File: src/rtl/mul_div_unit.sv
// mul_div_unit: iterative 16-bit unsigned multiply/divide unit.
// Accepts two operands and a destination register index, runs a fixed
// WIDTH-iteration shift-add multiply or restoring divide, then issues a
// single register-file write-back pulse. busy stalls the core meanwhile.
// Build option: define MULDIV_DIV_EN to compile in the divider datapath;
// without it, DIV/REM keep the same timing but write back zero.

module mul_div_unit #(
  parameter int WIDTH = 16
) (
  input  logic             clk,
  input  logic             rst,
  input  logic             start,
  input  logic [1:0]       op,
  input  logic [3:0]       dst_addr,
  input  logic [WIDTH-1:0] opnd_a,
  input  logic [WIDTH-1:0] opnd_b,
  output logic             busy,
  output logic             w_en,
  output logic [3:0]       addr_c,
  output logic [WIDTH-1:0] data_c,
  output logic             done
);

  localparam int CW = $clog2(WIDTH);
  localparam logic [CW-1:0] LAST = CW'(WIDTH - 1);

  typedef enum logic [1:0] {
    IDLE,
    RUN,
    WB
  } state_t;

  state_t state, next_state;

  logic [CW-1:0]      count;
  logic [1:0]         op_q;
  logic [3:0]         dst_q;
  logic [WIDTH-1:0]   a_q;
  logic [2*WIDTH-1:0] prod;
  logic [WIDTH:0]     mul_sum;
  logic [WIDTH-1:0]   result;
  logic               accept;

`ifdef MULDIV_DIV_EN
  logic [WIDTH-1:0]   b_q;
  logic [WIDTH-1:0]   rem_q;
  logic [WIDTH-1:0]   quo_q;
  logic               partial_hi;
  logic [WIDTH-1:0]   partial_lo;
  logic               div_ge;
  logic [WIDTH-1:0]   rem_next;
`endif

  assign accept = (state == IDLE) && start;

  // Shift-add step: add the multiplicand into the upper half when the
  // current multiplier bit (LSB of the product register) is set.
  always_comb begin
    mul_sum = {1'b0, prod[2*WIDTH-1:WIDTH]} + (prod[0] ? {1'b0, a_q} : '0);
  end

`ifdef MULDIV_DIV_EN
  // Restoring-divide step on the (WIDTH+1)-bit partial remainder formed by
  // shifting in the next dividend bit; its top bit alone means partial >= divisor.
  always_comb begin
    partial_hi = rem_q[WIDTH-1];
    partial_lo = {rem_q[WIDTH-2:0], quo_q[WIDTH-1]};
    div_ge     = partial_hi | (partial_lo >= b_q);
    rem_next   = div_ge ? (partial_lo - b_q) : partial_lo;
  end
`endif

  // State register; reset aborts any operation in flight.
  always_ff @(posedge clk or posedge rst) begin
    if (rst) state <= IDLE;
    else     state <= next_state;
  end

  // Next-state logic: IDLE -> RUN on start, RUN for WIDTH cycles, one WB cycle.
  always_comb begin
    next_state = state;
    case (state)
      IDLE:    if (start) next_state = RUN;
      RUN:     if (count == LAST) next_state = WB;
      WB:      next_state = IDLE;
      default: next_state = IDLE;
    endcase
  end

  // Operand capture at acceptance and one arithmetic iteration per RUN cycle.
  always_ff @(posedge clk or posedge rst) begin
    if (rst) begin
      count <= '0;
      op_q  <= '0;
      dst_q <= '0;
      a_q   <= '0;
      prod  <= '0;
`ifdef MULDIV_DIV_EN
      b_q   <= '0;
      rem_q <= '0;
      quo_q <= '0;
`endif
    end else if (accept) begin
      count <= '0;
      op_q  <= op;
      dst_q <= dst_addr;
      a_q   <= opnd_a;
      prod  <= {{WIDTH{1'b0}}, opnd_b};
`ifdef MULDIV_DIV_EN
      b_q   <= opnd_b;
      rem_q <= '0;
      quo_q <= opnd_a;
`endif
    end else if (state == RUN) begin
      count <= count + CW'(1);
      prod  <= {mul_sum, prod[WIDTH-1:1]};
`ifdef MULDIV_DIV_EN
      rem_q <= rem_next;
      quo_q <= {quo_q[WIDTH-2:0], div_ge};
`endif
    end
  end

  // Select the requested result half / quotient / remainder.
  always_comb begin
    result = '0;
    case (op_q)
      2'b00:   result = prod[WIDTH-1:0];
      2'b01:   result = prod[2*WIDTH-1:WIDTH];
`ifdef MULDIV_DIV_EN
      2'b10:   result = quo_q;
      2'b11:   result = rem_q;
`else
      2'b10:   result = '0;
      2'b11:   result = '0;
`endif
      default: result = '0;
    endcase
  end

  // Outputs are zero outside WB so the register file never sees a stray write.
  always_comb begin
    busy   = (state != IDLE);
    w_en   = 1'b0;
    done   = 1'b0;
    addr_c = '0;
    data_c = '0;
    if (state == WB) begin
      w_en   = 1'b1;
      done   = 1'b1;
      addr_c = dst_q;
      data_c = result;
    end
  end

endmodule

File: config.mk
export PLATFORM = asap7
export DESIGN_NAME = mul_div_unit
export DESIGN_NICKNAME = d
export VERILOG_FILES = /design/src/rtl/mul_div_unit.sv
export SDC_FILE = /design/constraint.sdc
export NUM_CORES = 1
export LEC_CHECK = 0
export BUFFER_PORTS_ARGS = -buffer_cell BUFx2_ASAP7_75t_R
export CORE_ASPECT_RATIO = 1.25
export CORE_MARGIN = 1.2
export CORE_UTILIZATION = 50
export CORNER = BC
export CTS_BUF_LIST = BUFx4_ASAP7_75t_R
export DETAILED_ROUTE_END_ITERATION = 10
export PLACE_DENSITY = 0.77
export SLEW_MARGIN = 15
export SYNTH_ARGS = -nofsm -noshare
export SYNTH_HDL_FRONTEND = slang
export SYNTH_SLANG_ARGS = --single-unit
File: constraint.sdc
# times in ps, capacitances in fF
create_clock -name clk -period 1040 [get_ports clk]
set_input_delay 156 -clock clk [delete_from_list [all_inputs] [get_ports clk]]
set_output_delay 156 -clock clk [all_outputs]
set_load 10 [all_outputs]
* Word-level counts from Yosys, hierarchy flattened *
Index checks and enable logic that the tools add are counted.
Widths: inputs -> output; s select.

storage, ports and cells
  flip-flop bits (word level) = 60
  bits of input ports = 41
  output and inout port bits = 23
  logic and storage cells = 35

cells by class
  $add $sub $neg = 2
  equal/unequal tests = 8
  mux-type cells = 12
  reductions and logical operators = 7

operator list
  kind                 count
  $mux 32              2
  $pmux 16 s3          1
  $mux 16              2
  $add 16x16->17       1
  $mux 4               3
  $eq 2x2->1 const B   3
  $add 4x1->4 const B  1
  $eq 2x1->1 const B   2
  $eq 4x4->1 const B   1
  $logic_not 2->1      2
  $mux 2               2
  $ne 2x2->1 const B   2
  $pmux 2 s2           1
  $reduce_bool 2->1    2
  $reduce_and 2->1     1
  $reduce_or 2->1      1
  $logic_and 1x1->1    1
  $mux 1               1

* Longest topological paths before layout *
  depth after elaboration = 4
  gate-level depth with buffers = 13

* Least setup slack after synthesis *
Ideal clock, no wire load.

  kind = register to register
  start point = reg prod[0]
  end point = reg prod[27]
  library setup time = 14.7 ps
  arrival time = 338.5 ps
  setup slack = 686.7 ps
  stages on the path, launching flop included = 14
  path buffers = 4
  path through = DFFASRHQNx1 > BUFx6f > BUFx3 > BUFx2 > BUFx2 > NOR2x1 > FAx1 > NOR3x1 > AO221x1 > AO32x1 > AO22x1 > AO21x1 > XNOR2x1 > AO21x1

on the way
  cells in the longest elaborated chain, start to end = 4

RTL lines
  what                    RTL line  RTL
  start, declared         40        logic [2*WIDTH-1:0] prod;
  start signal, assigned  109       prod <= {{WIDTH{1'b0}}, opnd_b};
  start signal, assigned  117       prod <= {mul_sum, prod[WIDTH-1:1]};
  $mux 16                 60        mul_sum = {1'b0, prod[2*WIDTH-1:WIDTH]} + (prod[0] ? {1'b0, a_q} : '0);
  $add 16x16->17          60
  $mux 32                 115       end else if (state == RUN) begin
  $mux 32                 104       end else if (accept) begin

No other way between the ends. The select of a mux whose other input is x is not followed.
A chain may end at the register's enable or synchronous reset.

* Worst setup path in the final report *
  start point = reg state[1]
  end point = out data_c[8]

on the way
  cells in the longest elaborated chain, start to end = 2

RTL lines
  what                    RTL line  RTL
  start, declared         34        state_t state, next_state;
  start signal, assigned  77        else state <= next_state;
  $eq 2x2->1              149       if (state == WB) begin
  $mux 16                 149
  end, declared           21        output logic [WIDTH-1:0] data_c,

No other way between the ends.

==> flow_summary.html <==
<table>
<tr><th>Metric</th><th>Value</th></tr>
<tr><th colspan="2">Timing</th></tr>
<tr><td>Final slew viol count</td><td>0</td></tr>
<tr><td>Highest clock rate</td><td>2310 MHz</td></tr>
<tr><td>Final Hold Viols</td><td>0</td></tr>
<tr><td>Setup TNS</td><td>0 ps</td></tr>
<tr><td>Tightest slew margin relative to the limit</td><td>34.6%</td></tr>
<tr><td>Final setup violation count</td><td>0</td></tr>
<tr><td>Fraction of the cycle the final worst path needs</td><td>41.6%</td></tr>
<tr><td>Worst clock skew</td><td>3.27 ps</td></tr>
<tr><td>Worst Setup Slack, final</td><td>607 ps</td></tr>
<tr><td>Least-Margin Pin Slew</td><td>209 ps</td></tr>
<tr><td>Setup repair after global routing missed its margin</td><td>no</td></tr>
<tr><td>Crit path time final</td><td>433 ps</td></tr>
<tr><td>Worst-case hold slack</td><td>48.0 ps</td></tr>
<tr><th colspan="2">Drt</th></tr>
<tr><td>M2 wire length</td><td>488 um</td></tr>
<tr><td>Number of DRC markers after the initial detailed-route iteration</td><td>186</td></tr>
<tr><td>M4 WL post-DR</td><td>171 um</td></tr>
<tr><td>Via count</td><td>5335</td></tr>
<tr><td>Post-DR wirelength/cell</td><td>2.12 um</td></tr>
<tr><td>DRC Markers</td><td>0</td></tr>
<tr><td>Routed wl M3</td><td>794 um</td></tr>
<tr><td>TritonRoute pass-1 iters</td><td>4</td></tr>
<tr><td>Post-detailed-routing wire length</td><td>1510 um</td></tr>
<tr><td>Vias per cell</td><td>7.51</td></tr>
<tr><td>Remaining antenna violation count after routing</td><td>0</td></tr>
<tr><th colspan="2">Finish</th></tr>
<tr><td>Antenna diode count</td><td>0</td></tr>
<tr><td>Post-synthesis to final-layout area growth</td><td>10.6%</td></tr>
<tr><td>Area of the multi-input gates</td><td>39.4 um2</td></tr>
<tr><td>Net count of the finished layout</td><td>651</td></tr>
<tr><td>Layout cell share with drive strength beyond 1</td><td>33.1%</td></tr>
<tr><td>Final-layout fill cell count</td><td>712</td></tr>
<tr><td>Register area</td><td>22.7 um2</td></tr>
<tr><th colspan="2">Critical path</th></tr>
<tr><td>Critical Path AT</td><td>277 ps</td></tr>
<tr><td>Worst setup path category</td><td>reg2out</td></tr>
<tr><td>Highest-delay cell along the critical path</td><td>DFFASRHQNx1_ASAP7_75t_R</td></tr>
<tr><td>CP cell instances</td><td>INVx1 &gt; AND3x1 &gt; OA211x2 &gt; BUFx2</td></tr>
<tr><td>Type of element capturing the critical path</td><td>output pin</td></tr>
<tr><td>Slowest cell delay on critical path</td><td>86 ps</td></tr>
<tr><td>Nature of the critical path startpoint</td><td>register</td></tr>
<tr><td>Critical path required time</td><td>884 ps</td></tr>
<tr><td>Largest fanout on the critical path</td><td>23</td></tr>
<tr><th colspan="2">Status</th></tr>
<tr><td>Result of the run</td><td>finished clean</td></tr>
<tr><th colspan="2">Yosys</th></tr>
<tr><td>Syn Inst Count</td><td>526</td></tr>
<tr><td>Number of synthesized register bits</td><td>60</td></tr>
<tr><td>Library cell with the highest instance count after synthesis</td><td>DFFASRHQNx1_ASAP7_75t_R</td></tr>
<tr><td>Largest area contributor in the netlist</td><td>DFFASRHQNx1_ASAP7_75t_R</td></tr>
<tr><td>Area share of the largest cell type after synthesis</td><td>33.1%</td></tr>
<tr><td>Distinct cells, synth</td><td>41</td></tr>
<tr><td>Prevailing post-synth register cell</td><td>DFFASRHQNx1_ASAP7_75t_R</td></tr>
<tr><td>Post-synth ARST share</td><td>100%</td></tr>
<tr><td>Proportion of synthesized chip area in sequential cells</td><td>33.1%</td></tr>
<tr><td>Cells taking the most area after synthesis</td><td>DFFASRHQNx1_ASAP7_75t_R (33%), OA21x2_ASAP7_75t_R (5.3%), AO21x1_ASAP7_75t_R (5.2%)</td></tr>
<tr><td>Number of warnings reported in the yosys synthesis log</td><td>1</td></tr>
<tr><td>Mean area per synthesized cell</td><td>0.131 um2</td></tr>
<tr><td>Mapped cell area</td><td>68.8 um2</td></tr>
<tr><td>Commonest cells in the synthesized netlist</td><td>DFFASRHQNx1_ASAP7_75t_R (60), INVx1_ASAP7_75t_R (49), AO21x1_ASAP7_75t_R (41)</td></tr>
<tr><th colspan="2">Clocking</th></tr>
<tr><td>Worst-case clock buffer depth</td><td>2</td></tr>
<tr><td>TritonCTS clock tree</td><td>built</td></tr>
<tr><td>Clk root buf</td><td>BUFx4_ASAP7_75t_R</td></tr>
<tr><td>Number of H-tree levels</td><td>3</td></tr>
<tr><td>Worst-Skew Late Latency</td><td>47 ps</td></tr>
<tr><td>Post-cts gate resize count</td><td>0</td></tr>
<tr><td>Clock Pin Slew Worst Setup and Hold Paths</td><td>16 ps</td></tr>
<tr><td>TritonCTS buffer count</td><td>9</td></tr>
<tr><td>Count of hold buffers inserted by post-cts repair</td><td>0</td></tr>
<tr><td>Clock sink count</td><td>60</td></tr>
<tr><td>Setup fix buffers added after clock tree synthesis</td><td>0</td></tr>
<tr><th colspan="2">Min path</th></tr>
<tr><td>Classification of the worst-slack hold path</td><td>reg2reg</td></tr>
<tr><th colspan="2">Job</th></tr>
<tr><td>Max-Cap Viols</td><td>0</td></tr>
<tr><th colspan="2">Place</th></tr>
<tr><td>GPL Wtd Cong</td><td>0.596</td></tr>
<tr><td>Detail Placement HPWL</td><td>1080 um</td></tr>
<tr><td>Placement-stage worst setup slack</td><td>661 ps</td></tr>
<tr><td>Count of port buffers added during placement</td><td>63</td></tr>
<tr><th colspan="2">GRT</th></tr>
<tr><td>Pin count of the biggest net entering global routing</td><td>69</td></tr>
<tr><td>M4 Use GR</td><td>2.36%</td></tr>
<tr><td>Vias in the first global route</td><td>4827</td></tr>
<tr><td>Global-route wire length before repair</td><td>2390 um</td></tr>
<tr><td>Total global routing overflow</td><td>0</td></tr>
<tr><td>GRT Max-Usage Layer</td><td>M2</td></tr>
<tr><td>M3 usage in global routing</td><td>19.1%</td></tr>
<tr><td>M2 Resource Use GR</td><td>20.1%</td></tr>
<tr><td>Total GRT Usage</td><td>9.13%</td></tr>
<tr><th colspan="2">Die</th></tr>
<tr><td>Die area</td><td>200 um2</td></tr>
<tr><td>Number of placed I/O pins</td><td>64</td></tr>
<tr><td>Die H</td><td>15.5 um</td></tr>
<tr><td>Standard-cell row count</td><td>48</td></tr>
<tr><td>Die W</td><td>12.9 um</td></tr>
<tr><td>Standard cell core area</td><td>135 um2</td></tr>
<tr><td>Initial cell density of the core</td><td>50.9%</td></tr>
<tr><th colspan="2">Power</th></tr>
<tr><td>Pwr per Cell Area</td><td>9880 nW/um2</td></tr>
<tr><td>Highest ir drop seen on vdd</td><td>2490 uV</td></tr>
<tr><td>Tot Pwr</td><td>752 uW</td></tr>
<tr><td>Leakage power summed over all cells</td><td>0.0404 uW</td></tr>
</table>
[state kept, by name (all words and copies together) (netlist names)]
| name | cells |
|---|---|
| dst_q | 4 |
| prod | 32 |
| state | 2 |
| a_q | 16 |
| count | 4 |
| op_q | 2 |
[layout by cell type, fill, tap and decap left out, drive strengths merged, types with 8 or more instances in the layout]
master and n:
BUF 74, DFFASRHQN 60, TIEHI 60, INV 58, AO21 42, OA21 36
OR3 34, NAND2 33, XNOR2 33, NOR2 22, OA211 22, AO32 20
AND3 20, OR4 15, OR2 13, AOI21 13, OAI21 8, OR5 8
[critical path: cells and delay by family, from the launching register on]
kind | cells | cell delay, ps
flops | 1 | 86
buf+inv | 2 | 57
simple gates | 1 | 52
compound gates | 1 | 29
[metal layers]
metal | up-vias | part of all wire [%]
M7 | - | 0
M6 | 0 | 0
M5 | 0 | 3.4
M4 | 55 | 11
M3 | 379 | 53
M2 | 2956 | 32
M1 | 1945 | -
[worst paths after layout]
check	slack, ps	to	cells past startpoint	from
max	607	data_c[8]	4	state[1]
min in group asynchronous	139	a_q[0]	3	rst
max reg2reg	683	prod[27]	11	prod[0]
min	48	count[2]	1	count[2]
max in group asynchronous	858	prod[21]	3	rst
min reg2reg	48	count[2]	1	count[2]
[stage by stage]
stage	instance area [um2]	instances	utilization (%)
after floorplan	71.4	585	-
after global routing	76.1	710	56.3
final	76.1	710	56.3
after CTS	76.1	710	56.3
after detailed placement	74.6	694	55.3
after global placement	74.6	694	55.3
[cells by family after synthesis]
kind of cell	after synthesis	share of synthesized area (%)
other cells	1	0.0636
xor+xnor	36	8.62
simple gates	161	21.7
flops	60	33.1
fa+ha+maj	7	1.44
buf+inv	103	9.56
compound gates	158	25.5
[where the power goes]
group          switching (uW)  total, uW  internal, uW
Combinational             197        447           250
Sequential               91.1        244           153
Clock                    36.2       60.2          24.0
[cell type report]
| class | count | area share, % |
|---|---|---|
| Clock buffer | 9 | 1.21 |
| Clock inverter | 7 | 0.690 |
| Inverter | 51 | 2.97 |
| Multi-Input combinational cell | 362 | 51.8 |
| Sequential cell | 60 | 29.9 |
| Tap cell | 96 | 3.68 |
| Tie cell | 60 | 3.45 |
| Timing Repair Buffer | 65 | 6.27 |
Note: power is estimated with default switching activity, not from simulation.
